## src/rtl/pfd_charge_pump.sv

```systemverilog
// Phase-frequency detector with a saturating digital charge pump.
// refclk/fbclk are oversampled by clk; up/down pulse widths in clk cycles
// equal the phase error, and vctrl integrates them as the loop-filter code.
module pfd_charge_pump #(
    parameter int unsigned CODE_W    = 12,
    parameter int unsigned STEP      = 16,
    parameter int unsigned INIT_CODE = 2048
) (
    input  logic              clk,
    input  logic              rst,
    input  logic              en,
    input  logic              refclk,
    input  logic              fbclk,
    output logic              up,
    output logic              down,
    output logic [CODE_W-1:0] vctrl,
    output logic              sat_hi,
    output logic              sat_lo
);

    localparam logic [CODE_W:0]   MAX_X  = {1'b0, {CODE_W{1'b1}}};
    localparam logic [CODE_W:0]   STEP_X = (CODE_W + 1)'(STEP);
    localparam logic [CODE_W-1:0] INIT_V = CODE_W'(INIT_CODE);

    // bit 0 = s1, bit 1 = s2, bit 2 = history (s3)
    logic [2:0] ref_sync;
    logic [2:0] fb_sync;

    logic ref_rise;
    logic fb_rise;
    logic up_n;
    logic dn_n;
    logic up_nxt;
    logic down_nxt;

    logic [CODE_W:0]   sum_x;
    logic [CODE_W:0]   diff_x;
    logic [CODE_W-1:0] vctrl_nxt;

    // Synchronizers keep running regardless of en so re-enabling never sees a stale edge
    always_ff @(posedge clk or posedge rst) begin
        if (rst) begin
            ref_sync <= '0;
            fb_sync  <= '0;
        end else begin
            ref_sync <= {ref_sync[1:0], refclk};
            fb_sync  <= {fb_sync[1:0], fbclk};
        end
    end

    assign ref_rise = ref_sync[1] & ~ref_sync[2];
    assign fb_rise  = fb_sync[1] & ~fb_sync[2];

    // PFD next state: clearing both at once when both would be set gives zero dead zone
    always_comb begin
        up_nxt   = 1'b0;
        down_nxt = 1'b0;
        up_n     = up | ref_rise;
        dn_n     = down | fb_rise;
        if (en && !(up_n && dn_n)) begin
            up_nxt   = up_n;
            down_nxt = dn_n;
        end
    end

    // PFD state register
    always_ff @(posedge clk or posedge rst) begin
        if (rst) begin
            up   <= 1'b0;
            down <= 1'b0;
        end else begin
            up   <= up_nxt;
            down <= down_nxt;
        end
    end

    // Charge pump: one extra bit catches overflow/borrow so the code clamps instead of wrapping
    always_comb begin
        sum_x     = {1'b0, vctrl} + STEP_X;
        diff_x    = {1'b0, vctrl} - STEP_X;
        vctrl_nxt = vctrl;
        if (up && !down) begin
            vctrl_nxt = (sum_x > MAX_X) ? MAX_X[CODE_W-1:0] : sum_x[CODE_W-1:0];
        end else if (down && !up) begin
            vctrl_nxt = diff_x[CODE_W] ? '0 : diff_x[CODE_W-1:0];
        end
    end

    // Loop-filter code register
    always_ff @(posedge clk or posedge rst) begin
        if (rst) begin
            vctrl <= INIT_V;
        end else begin
            vctrl <= vctrl_nxt;
        end
    end

    assign sat_hi = (vctrl == {CODE_W{1'b1}});
    assign sat_lo = (vctrl == '0);

endmodule

```

## config.mk

```make
export PLATFORM = asap7
export DESIGN_NAME = pfd_charge_pump
export DESIGN_NICKNAME = d
export VERILOG_FILES = /design/src/rtl/pfd_charge_pump.sv
export SDC_FILE = /design/constraint.sdc
export NUM_CORES = 1
export LEC_CHECK = 0
export BUFFER_PORTS_ARGS = -buffer_cell BUFx2_ASAP7_75t_R
export CAP_MARGIN = 25
export CORE_UTILIZATION = 45
export CORNER = WC
export CTS_CLUSTER_SIZE = 20
export DETAILED_ROUTE_END_ITERATION = 7
export GPL_TIMING_DRIVEN = 0
export PLACE_DENSITY_LB_ADDON = 0.15
export SETUP_SLACK_MARGIN = 2.0
export SYNTH_ARGS = -nofsm -noshare
export SYNTH_HDL_FRONTEND = slang
export SYNTH_SLANG_ARGS = --single-unit
```

## constraint.sdc

```tcl
# times in ps, capacitances in fF
create_clock -name clk -period 530 [get_ports clk]
set_clock_uncertainty 10 [all_clocks]
set_input_delay 26.5 -clock clk [delete_from_list [all_inputs] [get_ports clk]]
set_output_delay 26.5 -clock clk [all_outputs]
set_load 2 [all_outputs]
```

# Yosys cells after proc, flatten, opt, wreduce, memory -nomap -nowiden

Index checks and enable logic that the tools add are counted.

RAM bits: 0
Latch bits: 0
Memories: 0
Word-level logic and storage cells: 30
Output and inout port bits: 16
Bits in read-only memories: 0
Register bits: 20
Input port bits: 5

Div/mod/pow operators: 0
Reduce and logical (&&, ||, !) cells: 9
Equal/unequal tests: 1
Add/subtract/negate cells: 2
Bitwise gates (word level): 6
Shifts and indexed selects: 0
$mul: 0
Mux-type cells: 6
$lt $le $gt $ge: 1

Operators with widths:

| kind                  | number |
|---|---|
| $mux 12               | 4 |
| $add 12x5->13 const B | 1 |
| $gt 13x12->1 const B  | 1 |
| $sub 12x5->13 const B | 1 |
| $eq 12x12->1 const B  | 1 |
| $logic_not 12->1      | 1 |
| $logic_and 1x1->1     | 4 |
| $logic_not 1->1       | 3 |
| $and 1x1->1           | 2 |
| $mux 1                | 2 |
| $not 1->1             | 2 |
| $or 1x1->1            | 2 |
| $reduce_bool 2->1     | 1 |

# Longest topological paths before layout

Gate-level depths: netlist of run 1.

Word-level depth: 7
Depth in mapped cells: 7
Gate-level depth less buffers: 5

# Worst setup path after synthesis of run 1

Ideal clock, no wire load.

Path type: flip-flop to flip-flop
From: reg vctrl[5]
To: reg vctrl[10]
Arrival: 424.5 ps
Period minus slack after synthesis: 445.4 ps
Path buffers: 1
Required time: 509.1 ps
Cell stages (with the launch flop): 7
Setup slack: 84.6 ps
Setup time: 10.9 ps
Path through: DFFASRHQNx1 -> OR4x1 -> OR4x2 -> OA21x2 -> AO21x1 -> AO32x1 -> BUFx3

Longest elaborated chain between the ends: 4
Elaborated cells between the ends (all ways): 7
Classes of those cells: add/sub: 2; order compare: 1; mux: 4

RTL lines:

| element                                        | line   | source |
|---|---|---|
| start, declared                                | 16     | `output logic [CODE_W-1:0] vctrl,` |
| start signal, assigned                         | 94     | `vctrl <= vctrl_nxt;` |
| $add 12x5->13 or $sub 12x5->13 (tied branches) | 79, 80 |  |
| $gt 13x12->1 or $mux 12 (tied branches)        | 83, 85 |  |
| $mux 12, on equally long branches              | 83, 84 |  |
| $mux 12 (*)                                    | 82     | `if (up && !down) begin` |

Every way passes the cells marked *; elsewhere a longest branch is shown, timed or not. The select of a mux whose other input is x is not followed.
A chain may end at the register's enable or synchronous reset.

# Worst setup path after layout of run 1

From: reg vctrl[5]
To: out sat_hi

Longest elaborated chain between the ends: 1

RTL lines:

| element       | line | source |
|---|---|---|
| $eq 12x12->1  | 98   | `assign sat_hi = (vctrl == {CODE_W{1'b1}});` |
| end, declared | 17   | `output logic sat_hi,` |

No other way between the ends.

==> flow_summary.toml, run 1 <==
[synth]
yosysTopAreaCellShare_pct = 40.5
synth_area_um2 = 15.9
ys_seq_area_share_pct = 40.5
ys_seq_elements = 17
ys_top_cells_by_area = "DFFASRHQNx1, OA21x2, XNOR2x2"
yosys.area.top_type = "DFFASRHQNx1"
ys_warn_count = 1
synth.avg_cell_area_um2 = 0.137
synth_cells = 116
synth_cell_types = 29

[critical_path]
slowest_delay_ps = 133
path_max_fanout = 7
slowest_stage = "DFFASRHQNx1"
startpoint_type = "flop"
r2r-start = "vctrl[5]$_DFFE_PP0P_"
cpLargestDelayFamily = "simple AND/OR/NAND/NOR gates"
startpoint = "vctrl[5]$_DFFE_PP0P_"
cp_num_buf_inv = 1
worstPathArrival_ps = 445
critPathRequiredTime_ps = 494
end_kind = "output pin"
worstSetupPathType = "reg -> out"
cp_cell_sequence = "OR4x1 > OR4x2 > NOR3x1 > BUFx2"

[pwr]
seqPwrFrac_pct = 31.5
power_frac_clock_pct = 17.4
p_comb_share_pct = 51.1
power_density_nw_per_um2 = 5800
power_mw = 0.118
netSwitchingFraction_pct = 37.3
internal_power_mw = 0.0737
power_leakage_nw = 226
power_switching_mw = 0.0439
peakVddDrop_v = 0.00445

[cts]
cts-htree-levels = 1
cts_tree = "done"
postCtsSetupBuffers = 0
clock_sinks = 17
cts-root-buf = "BUFx2"
holdBufCountCts = 8
cts_resized = 0
clk_latency_ps = 67
cts.clk_slew.worst_paths_ps = 49
cts_made_buffers = 3
clockBufferDepth = 2

[finish]
multi_input_area_um2 = 7.44
final_common_cell = "BUFx2"
area_growth_pct = 27.6
fin_area_um2 = 20.3
final_cell_mix = "BUFx2, INVx1, DFFASRHQNx1, TIEHIx1"
register_area_um2 = 6.44
finalNetCount = 170
layout-drive-gt1-share_pct = 43.3
n_antenna_cell = 0
n_fill_cell = 189

[timing]
final_hold_viol_count = 0
fin_crit_sh_pct = 90.8
slew_violations = 0
worst_pin_slew_ps = 235
clock.fmax_mhz = 2080
final-setup-viol-count = 0
setup_slack_ps = 48.8
holdWs_ps = 0.758
maxSlewHeadroom_pct = 26.6
rsz0062_at_grt = "false"
fin_crit_ps = 481
finalSetupTns_ps = 0

[place]
place_ws_ps = 61.8
place_area_um2 = 19.3
numPortBuffers = 20
gp_congestion = 0.473
dpl.hpwl_um = 218

[detailed_routing]
dr.pass1.iters = 4
wl_per_cell_um = 1.41
drt-initial-drc-count = 27
via_count = 1199
wirelength_um = 290
via_per_inst = 5.82
postRouteAntennaNets = 0
drcViolationCount = 0

[floorplan]
dieWidth_um = 7.95
io_pins = 21
core_um2 = 33.4
die-area_um2 = 63.2
start_util_pct = 47.7
fp.dieH_um = 7.95
num_rows = 21

[min_path]
min_path_type = "in -> async"

[grt]
grt_max_degree = 18
grt_pass1_vias = 1105
grt_pass1_wl_um = 486
grt-ovfl-total = 0
m4_usage_pct = 1.91
grtUsageTotal_pct = 6.22
top_usage_layer = "M2"
use_m3_pct = 12.4
use_m2_pct = 14.0

[outcome]
status = "finished, final reports clean"

[job]
cap_violations = 0
## kinds of logic (layout without fill, tap and decap cells)
| group | count (synthesis) | count (layout) | share of synthesized area [%] |
|---|---|---|---|
| AOI/OAI and AO/OA | 29 | 29 | 20.6 |
| xor gates and xnor gates | 5 | 5 | 5.04 |
| buffers and inverters | 29 | 61 | 12.5 |
| DFF | 17 | 17 | 40.5 |
| other | 1 | 17 | 0.275 |
| and+or+nand+nor | 35 | 35 | 21.1 |
## sequential cells by signal, indices dropped and copies added, names as in the netlist
signal	count
down	1
vctrl	9
up	1
fb_sync	3
ref_sync	3
## Yosys cell counts, drive strengths merged
library cell and count:
INV 18, DFFASRHQN 17, BUF 11, NAND2 8
OA21 8, AND2 6, AO21 6, XNOR2 5
AND3 4, AOI21 4, OR3 4, AND4 3
AO32 3, OA22 3, OR2 3, AND5 2
NOR3 2, OAI22 2, OR4 2, AO22 1
NOR2 1, OA33 1, OAI21 1, TIEHI 1
## stage by stage
stage	cells	utilization, %
2_1_floorplan	132	-
3_3_place_gp	194	57.8
3_5_place_dp	194	57.8
4_1_cts	206	60.9
5_1_grt	206	60.9
6_report	206	60.9
## cell type report
cell class	instances	area share [%]
timing repair buffer	28	10.1
multi-input combinational	69	36.6
inverter	18	4.24
sequential	17	31.7
tap	42	6.03
tie	17	3.66
buffer	11	5.60
clock buffer	4	2.08
## per-layer routing
layer	share of wire, %	wire length, um
M2	38	109
M3	50	144
M4	7.6	22
M5	4.5	13
M6	0	0
M7	0	0
## power by group through the flow
| stage | sequential (mW) | clock, mW | combinational (mW) |
|---|---|---|---|
| floorplan | 0.0370 | 0 | 0.0500 |
| global placement | 0.0376 | 0 | 0.0589 |
| detailed placement | 0.0379 | 0 | 0.0595 |
| CTS | 0.0371 | 0.0207 | 0.0605 |
| global route | 0.0378 | 0.0214 | 0.0635 |
| finish | 0.0371 | 0.0205 | 0.0602 |
## worst paths after layout
kind / slack, ps / endpoint / cells after the start
setup / recovery: 49 / sat_hi / 4
hold / removal: 0.8 / vctrl[8]$_DFFE_PP0P_ / 2
setup reg to reg: 49 / vctrl[4]$_DFFE_PP0P_ / 5
hold reg to reg: 57 / ref_sync[1]$_DFF_PP0_ / 1
max in group asynchronous: 407 / vctrl[11]$_DFFE_PP1P_ / 2
min in group clk: 18 / down$_DFF_PP0_ / 4
(Power assumes the default switching activity.)
==> run 2, diff against run 1 <==
- BUFFER_PORTS_ARGS: -buffer_cell BUFx2_ASAP7_75t_R -> not set
- DONT_BUFFER_PORTS: not set -> 1
==> flow_summary.toml, run 2 (synthesis gave the netlist of run 1 again) <==
[outcome]
status = "finished, final reports clean"

[timing]
fin_crit_ps = 475
final_hold_viol_count = 0
clock.fmax_mhz = 2110
rsz0062_at_grt = "false"
fin_crit_sh_pct = 89.6
setup_slack_ps = 55.2
final-setup-viol-count = 0
worst_pin_slew_ps = 235
slew_violations = 0
finalSetupTns_ps = 0
holdWs_ps = 2.65
maxSlewHeadroom_pct = 26.4

[floorplan]
die-area_um2 = 63.2
core_um2 = 33.4
num_rows = 21
dieWidth_um = 7.95
start_util_pct = 47.7
fp.dieH_um = 7.95
io_pins = 21

[critical_path]
worstPathArrival_ps = 530
startpoint_type = "flop"
critPathRequiredTime_ps = 585
end_kind = "flop"
path_max_fanout = 7
worstSetupPathType = "reg -> reg"

[cts]
cts-htree-levels = 1
postCtsSetupBuffers = 0
clock_sinks = 17
cts_tree = "done"
cts.clk_slew.worst_paths_ps = 49
clk_latency_ps = 66
cts_resized = 0
cts_made_buffers = 3
holdBufCountCts = 13
cts-root-buf = "BUFx2"
clockBufferDepth = 2

[place]
dpl.hpwl_um = 212
gp_congestion = 0.468
numPortBuffers = 0
place_ws_ps = 61.9

[pwr]
power_density_nw_per_um2 = 5880
power_frac_clock_pct = 18.0
p_comb_share_pct = 49.3
netSwitchingFraction_pct = 37.9
seqPwrFrac_pct = 32.7
internal_power_mw = 0.0699
power_leakage_nw = 200
power_switching_mw = 0.0429
peakVddDrop_v = 0.00391

[detailed_routing]
wirelength_um = 287
drcViolationCount = 0
via_count = 1132
dr.pass1.iters = 2
drt-initial-drc-count = 20
wl_per_cell_um = 1.50
postRouteAntennaNets = 0
via_per_inst = 5.93

[grt]
grt-ovfl-total = 0
grt_pass1_vias = 1071
grt_pass1_wl_um = 460
grt_max_degree = 18
grtUsageTotal_pct = 5.78

[min_path]
min_path_type = "in -> async"

[finish]
layout-drive-gt1-share_pct = 37.6
final_cell_mix = "BUFx2, INVx1, DFFASRHQNx1, TIEHIx1"
area_growth_pct = 20.7
n_antenna_cell = 0
largest_reg_flops = 9
reg.largest.list = "vctrl (9), fb_sync (3), ref_sync (3)"
final_common_cell = "BUFx2"
regMostFlops = "vctrl"
final_util_pct = 57.6
finalNetCount = 155

[job]
cap_violations = 0
run 2: changes by cell type in the layout (fill, tap and decap cells not counted):
cell	delta
BUFx2	-15
run 2: final timing paths:
| path | start | end | slack, ps | depth (start not counted) |
|---|---|---|---|---|
| max reg2reg | vctrl[5]$_DFFE_PP0P_ | vctrl[10]$_DFFE_PP0P_ | 55 | 6 |
| max in group asynchronous | rst | vctrl[11]$_DFFE_PP1P_ | 406 | 2 |
| max | vctrl[5]$_DFFE_PP0P_ | vctrl[10]$_DFFE_PP0P_ | 55 | 6 |
| min reg2reg | fb_sync[0]$_DFF_PP0_ | fb_sync[1]$_DFF_PP0_ | 59 | 1 |
| min in group clk | en | down$_DFF_PP0_ | 18 | 4 |
| min | rst | vctrl[8]$_DFFE_PP0P_ | 3 | 2 |
run 2: cell type report:
cell class,count,area [um^2]
fill,194,14.2
multi-input combinational,69,7.44
sequential,17,6.44
tap,42,1.22
buffer,11,1.14
timing repair buffer,13,0.948
inverter,18,0.860
tie,17,0.744
clock buffer,4,0.423
run 2: per-layer routing:
layer | up-vias | wire length (um) | part of all wire, % | global-route usage [%]
M1 | 436 | - | - | -
M2 | 616 | 103 | 36 | 12.1
M3 | 67 | 145 | 51 | 12.5
M4 | 13 | 28 | 9.8 | 2.32
M5 | 0 | 10 | 3.5 | 1.13
M6 | 0 | 0 | 0 | 0
M7 | - | 0 | 0 | 0
run 2: metrics by stage:
step                area [um^2]  power (mW)  cells
floorplan                  16.6      0.0870    132
global placement           17.8      0.0912    174
detailed placement         17.8      0.0919    174
CTS                        19.2       0.113    191
global route               19.2       0.117    191
finish                     19.2       0.113    191
run 2: worst max-delay path: stages (launching register included):
cell	delay, ps
DFFASRHQNx1	131
OR4x1	88
OR4x2	92
OA21x2	45
AO21x1	33
AO32x1	45
BUFx3	28
run 2: power groups by stage:
| stage | clock network (mW) | logic [mW] | registers (mW) |
|---|---|---|---|
| after detailed placement | 0 | 0.0542 | 0.0377 |
| after global placement | 0 | 0.0536 | 0.0376 |
| after CTS | 0.0206 | 0.0557 | 0.0369 |
| final | 0.0204 | 0.0557 | 0.0369 |
| after floorplan | 0 | 0.0500 | 0.0370 |
| after global routing | 0.0214 | 0.0583 | 0.0375 |
==> run 3, diff against run 2 <==
- CORE_UTILIZATION: 45 -> 50
==> flow_summary.toml, run 3 (synthesis gave the netlist of run 1 again) <==
[floorplan]
core_um2 = 30.3
dieWidth_um = 7.64
num_rows = 20
io_pins = 21
die-area_um2 = 58.4
start_util_pct = 52.5
fp.dieH_um = 7.64

[timing]
fin_crit_sh_pct = 90.0
final-setup-viol-count = 0
holdWs_ps = -1.93
maxSlewHeadroom_pct = 29.8
clock.fmax_mhz = 2100
finalSetupTns_ps = 0
final_hold_viol_count = 13
fin_crit_ps = 477
slew_violations = 0
rsz0062_at_grt = "false"
worst_pin_slew_ps = 225

[outcome]
violations = "negative hold slack"
status = "complete, but fails checks"

[grt]
top_usage_layer = "M3"
grtUsageTotal_pct = 6.10
grt_max_degree = 18
grt_pass1_wl_um = 456
use_m2_pct = 12.5
grt-ovfl-total = 0
use_m3_pct = 12.9
grt_pass1_vias = 997
m4_usage_pct = 2.26

[finish]
largest_reg_flops = 9
area_growth_pct = 20.3
final_util_pct = 63.2
n_antenna_cell = 0
final_common_cell = "BUFx2"
reg.largest.list = "vctrl (9), fb_sync (3), ref_sync (3)"
regMostFlops = "vctrl"
final_cell_mix = "BUFx2, INVx1, DFFASRHQNx1, TIEHIx1"
finalNetCount = 155
layout-drive-gt1-share_pct = 37.6
n_fill_cell = 162

[pwr]
netSwitchingFraction_pct = 37.7
power_density_nw_per_um2 = 5870
seqPwrFrac_pct = 32.8
power_frac_clock_pct = 18.4
power_leakage_nw = 200
power_switching_mw = 0.0424
peakVddDrop_v = 0.00359
p_comb_share_pct = 48.8
internal_power_mw = 0.0699

[cts]
clock_sinks = 17
clockBufferDepth = 2
clk_latency_ps = 67
cts_made_buffers = 3
cts_tree = "done"
cts.clk_slew.worst_paths_ps = 50
postCtsSetupBuffers = 0
cts_resized = 0
cts-htree-levels = 1
cts-root-buf = "BUFx2"

[detailed_routing]
wirelength_um = 280
postRouteAntennaNets = 0
dr.pass1.iters = 2
drt-initial-drc-count = 28
wl_per_cell_um = 1.48
drcViolationCount = 0
via_per_inst = 5.86
via_count = 1107

[critical_path]
critPathRequiredTime_ps = 562
path_max_fanout = 7
worstPathArrival_ps = 509
worstSetupPathType = "reg -> reg"
startpoint_type = "flop"
end_kind = "flop"

[place]
gp_congestion = 0.486
numPortBuffers = 0
dpl.hpwl_um = 203

[min_path]
min_path_type = "in -> async"

[job]
cap_violations = 0
-- run 3: cell counts in the layout (fill, tap and decap cells not counted) --
No cell type changed its count.
-- run 3: power groups by stage --
stage	registers (mW)	clock network (mW)	logic [mW]
6_report	0.0369	0.0207	0.0549
4_1_cts	0.0369	0.0207	0.0553
3_3_place_gp	0.0376	0	0.0535
3_5_place_dp	0.0377	0	0.0538
5_1_grt	0.0374	0.0217	0.0577
2_1_floorplan	0.0370	0	0.0500
-- run 3: final cells by class --
cell class / instances / area, um^2 / area share [%]
multi-input combinational: 69 / 7.44 / 38.8
sequential: 17 / 6.44 / 33.6
tap: 40 / 1.17 / 6.09
buffer: 11 / 1.14 / 5.94
timing repair buffer: 13 / 0.948 / 4.95
inverter: 18 / 0.860 / 4.49
tie: 17 / 0.744 / 3.88
clock buffer: 4 / 0.423 / 2.21
-- run 3: timing repair --
| action | 4_1_cts | 5_1_grt |
|---|---|---|
| hold endpoints to repair | 20 | 0 |
| setup endpoints to repair | 0 | 0 |
| hold buffers | 13 | 0 |
-- run 3: worst paths after layout --
path	startpoint	endpoint	slack [ps]	cells after the start
min in group clk	en	down$_DFF_PP0_	16	4
max reg2reg	vctrl[5]$_DFFE_PP0P_	vctrl[4]$_DFFE_PP0P_	53	5
max	vctrl[5]$_DFFE_PP0P_	vctrl[4]$_DFFE_PP0P_	53	5
max in group asynchronous	rst	vctrl[11]$_DFFE_PP1P_	413	2
min reg2reg	ref_sync[0]$_DFF_PP0_	ref_sync[1]$_DFF_PP0_	58	1
min	rst	vctrl[8]$_DFFE_PP0P_	-2	2
-- run 3: per-layer routing --
metal	share of wire [%]	routed length (um)
M4	7.9	22
M5	3.6	10
M2	36	100
M6	0	0
M3	52	146
M7	0	0
-- run 3: critical path, cell delays in order, from the launching register on --
cell and delay [ps]:
DFFASRHQNx1 132, OR4x1 88, OR4x2 92, OAI21x1 51
OA21x2 47, OA21x2 31
-- run 3: stage by stage --
stage | area [um^2] | setup slack (ps) | cells | total power, mW | hold WS, ps
floorplan | 16.6 | 84.6 | 132 | 0.0870 | -2.36
global placement | 17.8 | 64.4 | 172 | 0.0911 | -2.31
detailed placement | 17.8 | 63.9 | 172 | 0.0915 | -2.29
CTS | 19.2 | 56.6 | 189 | 0.113 | 1.68
global route | 19.2 | 44.4 | 189 | 0.117 | 3.99
finish | 19.2 | 52.8 | 189 | 0.112 | -1.93
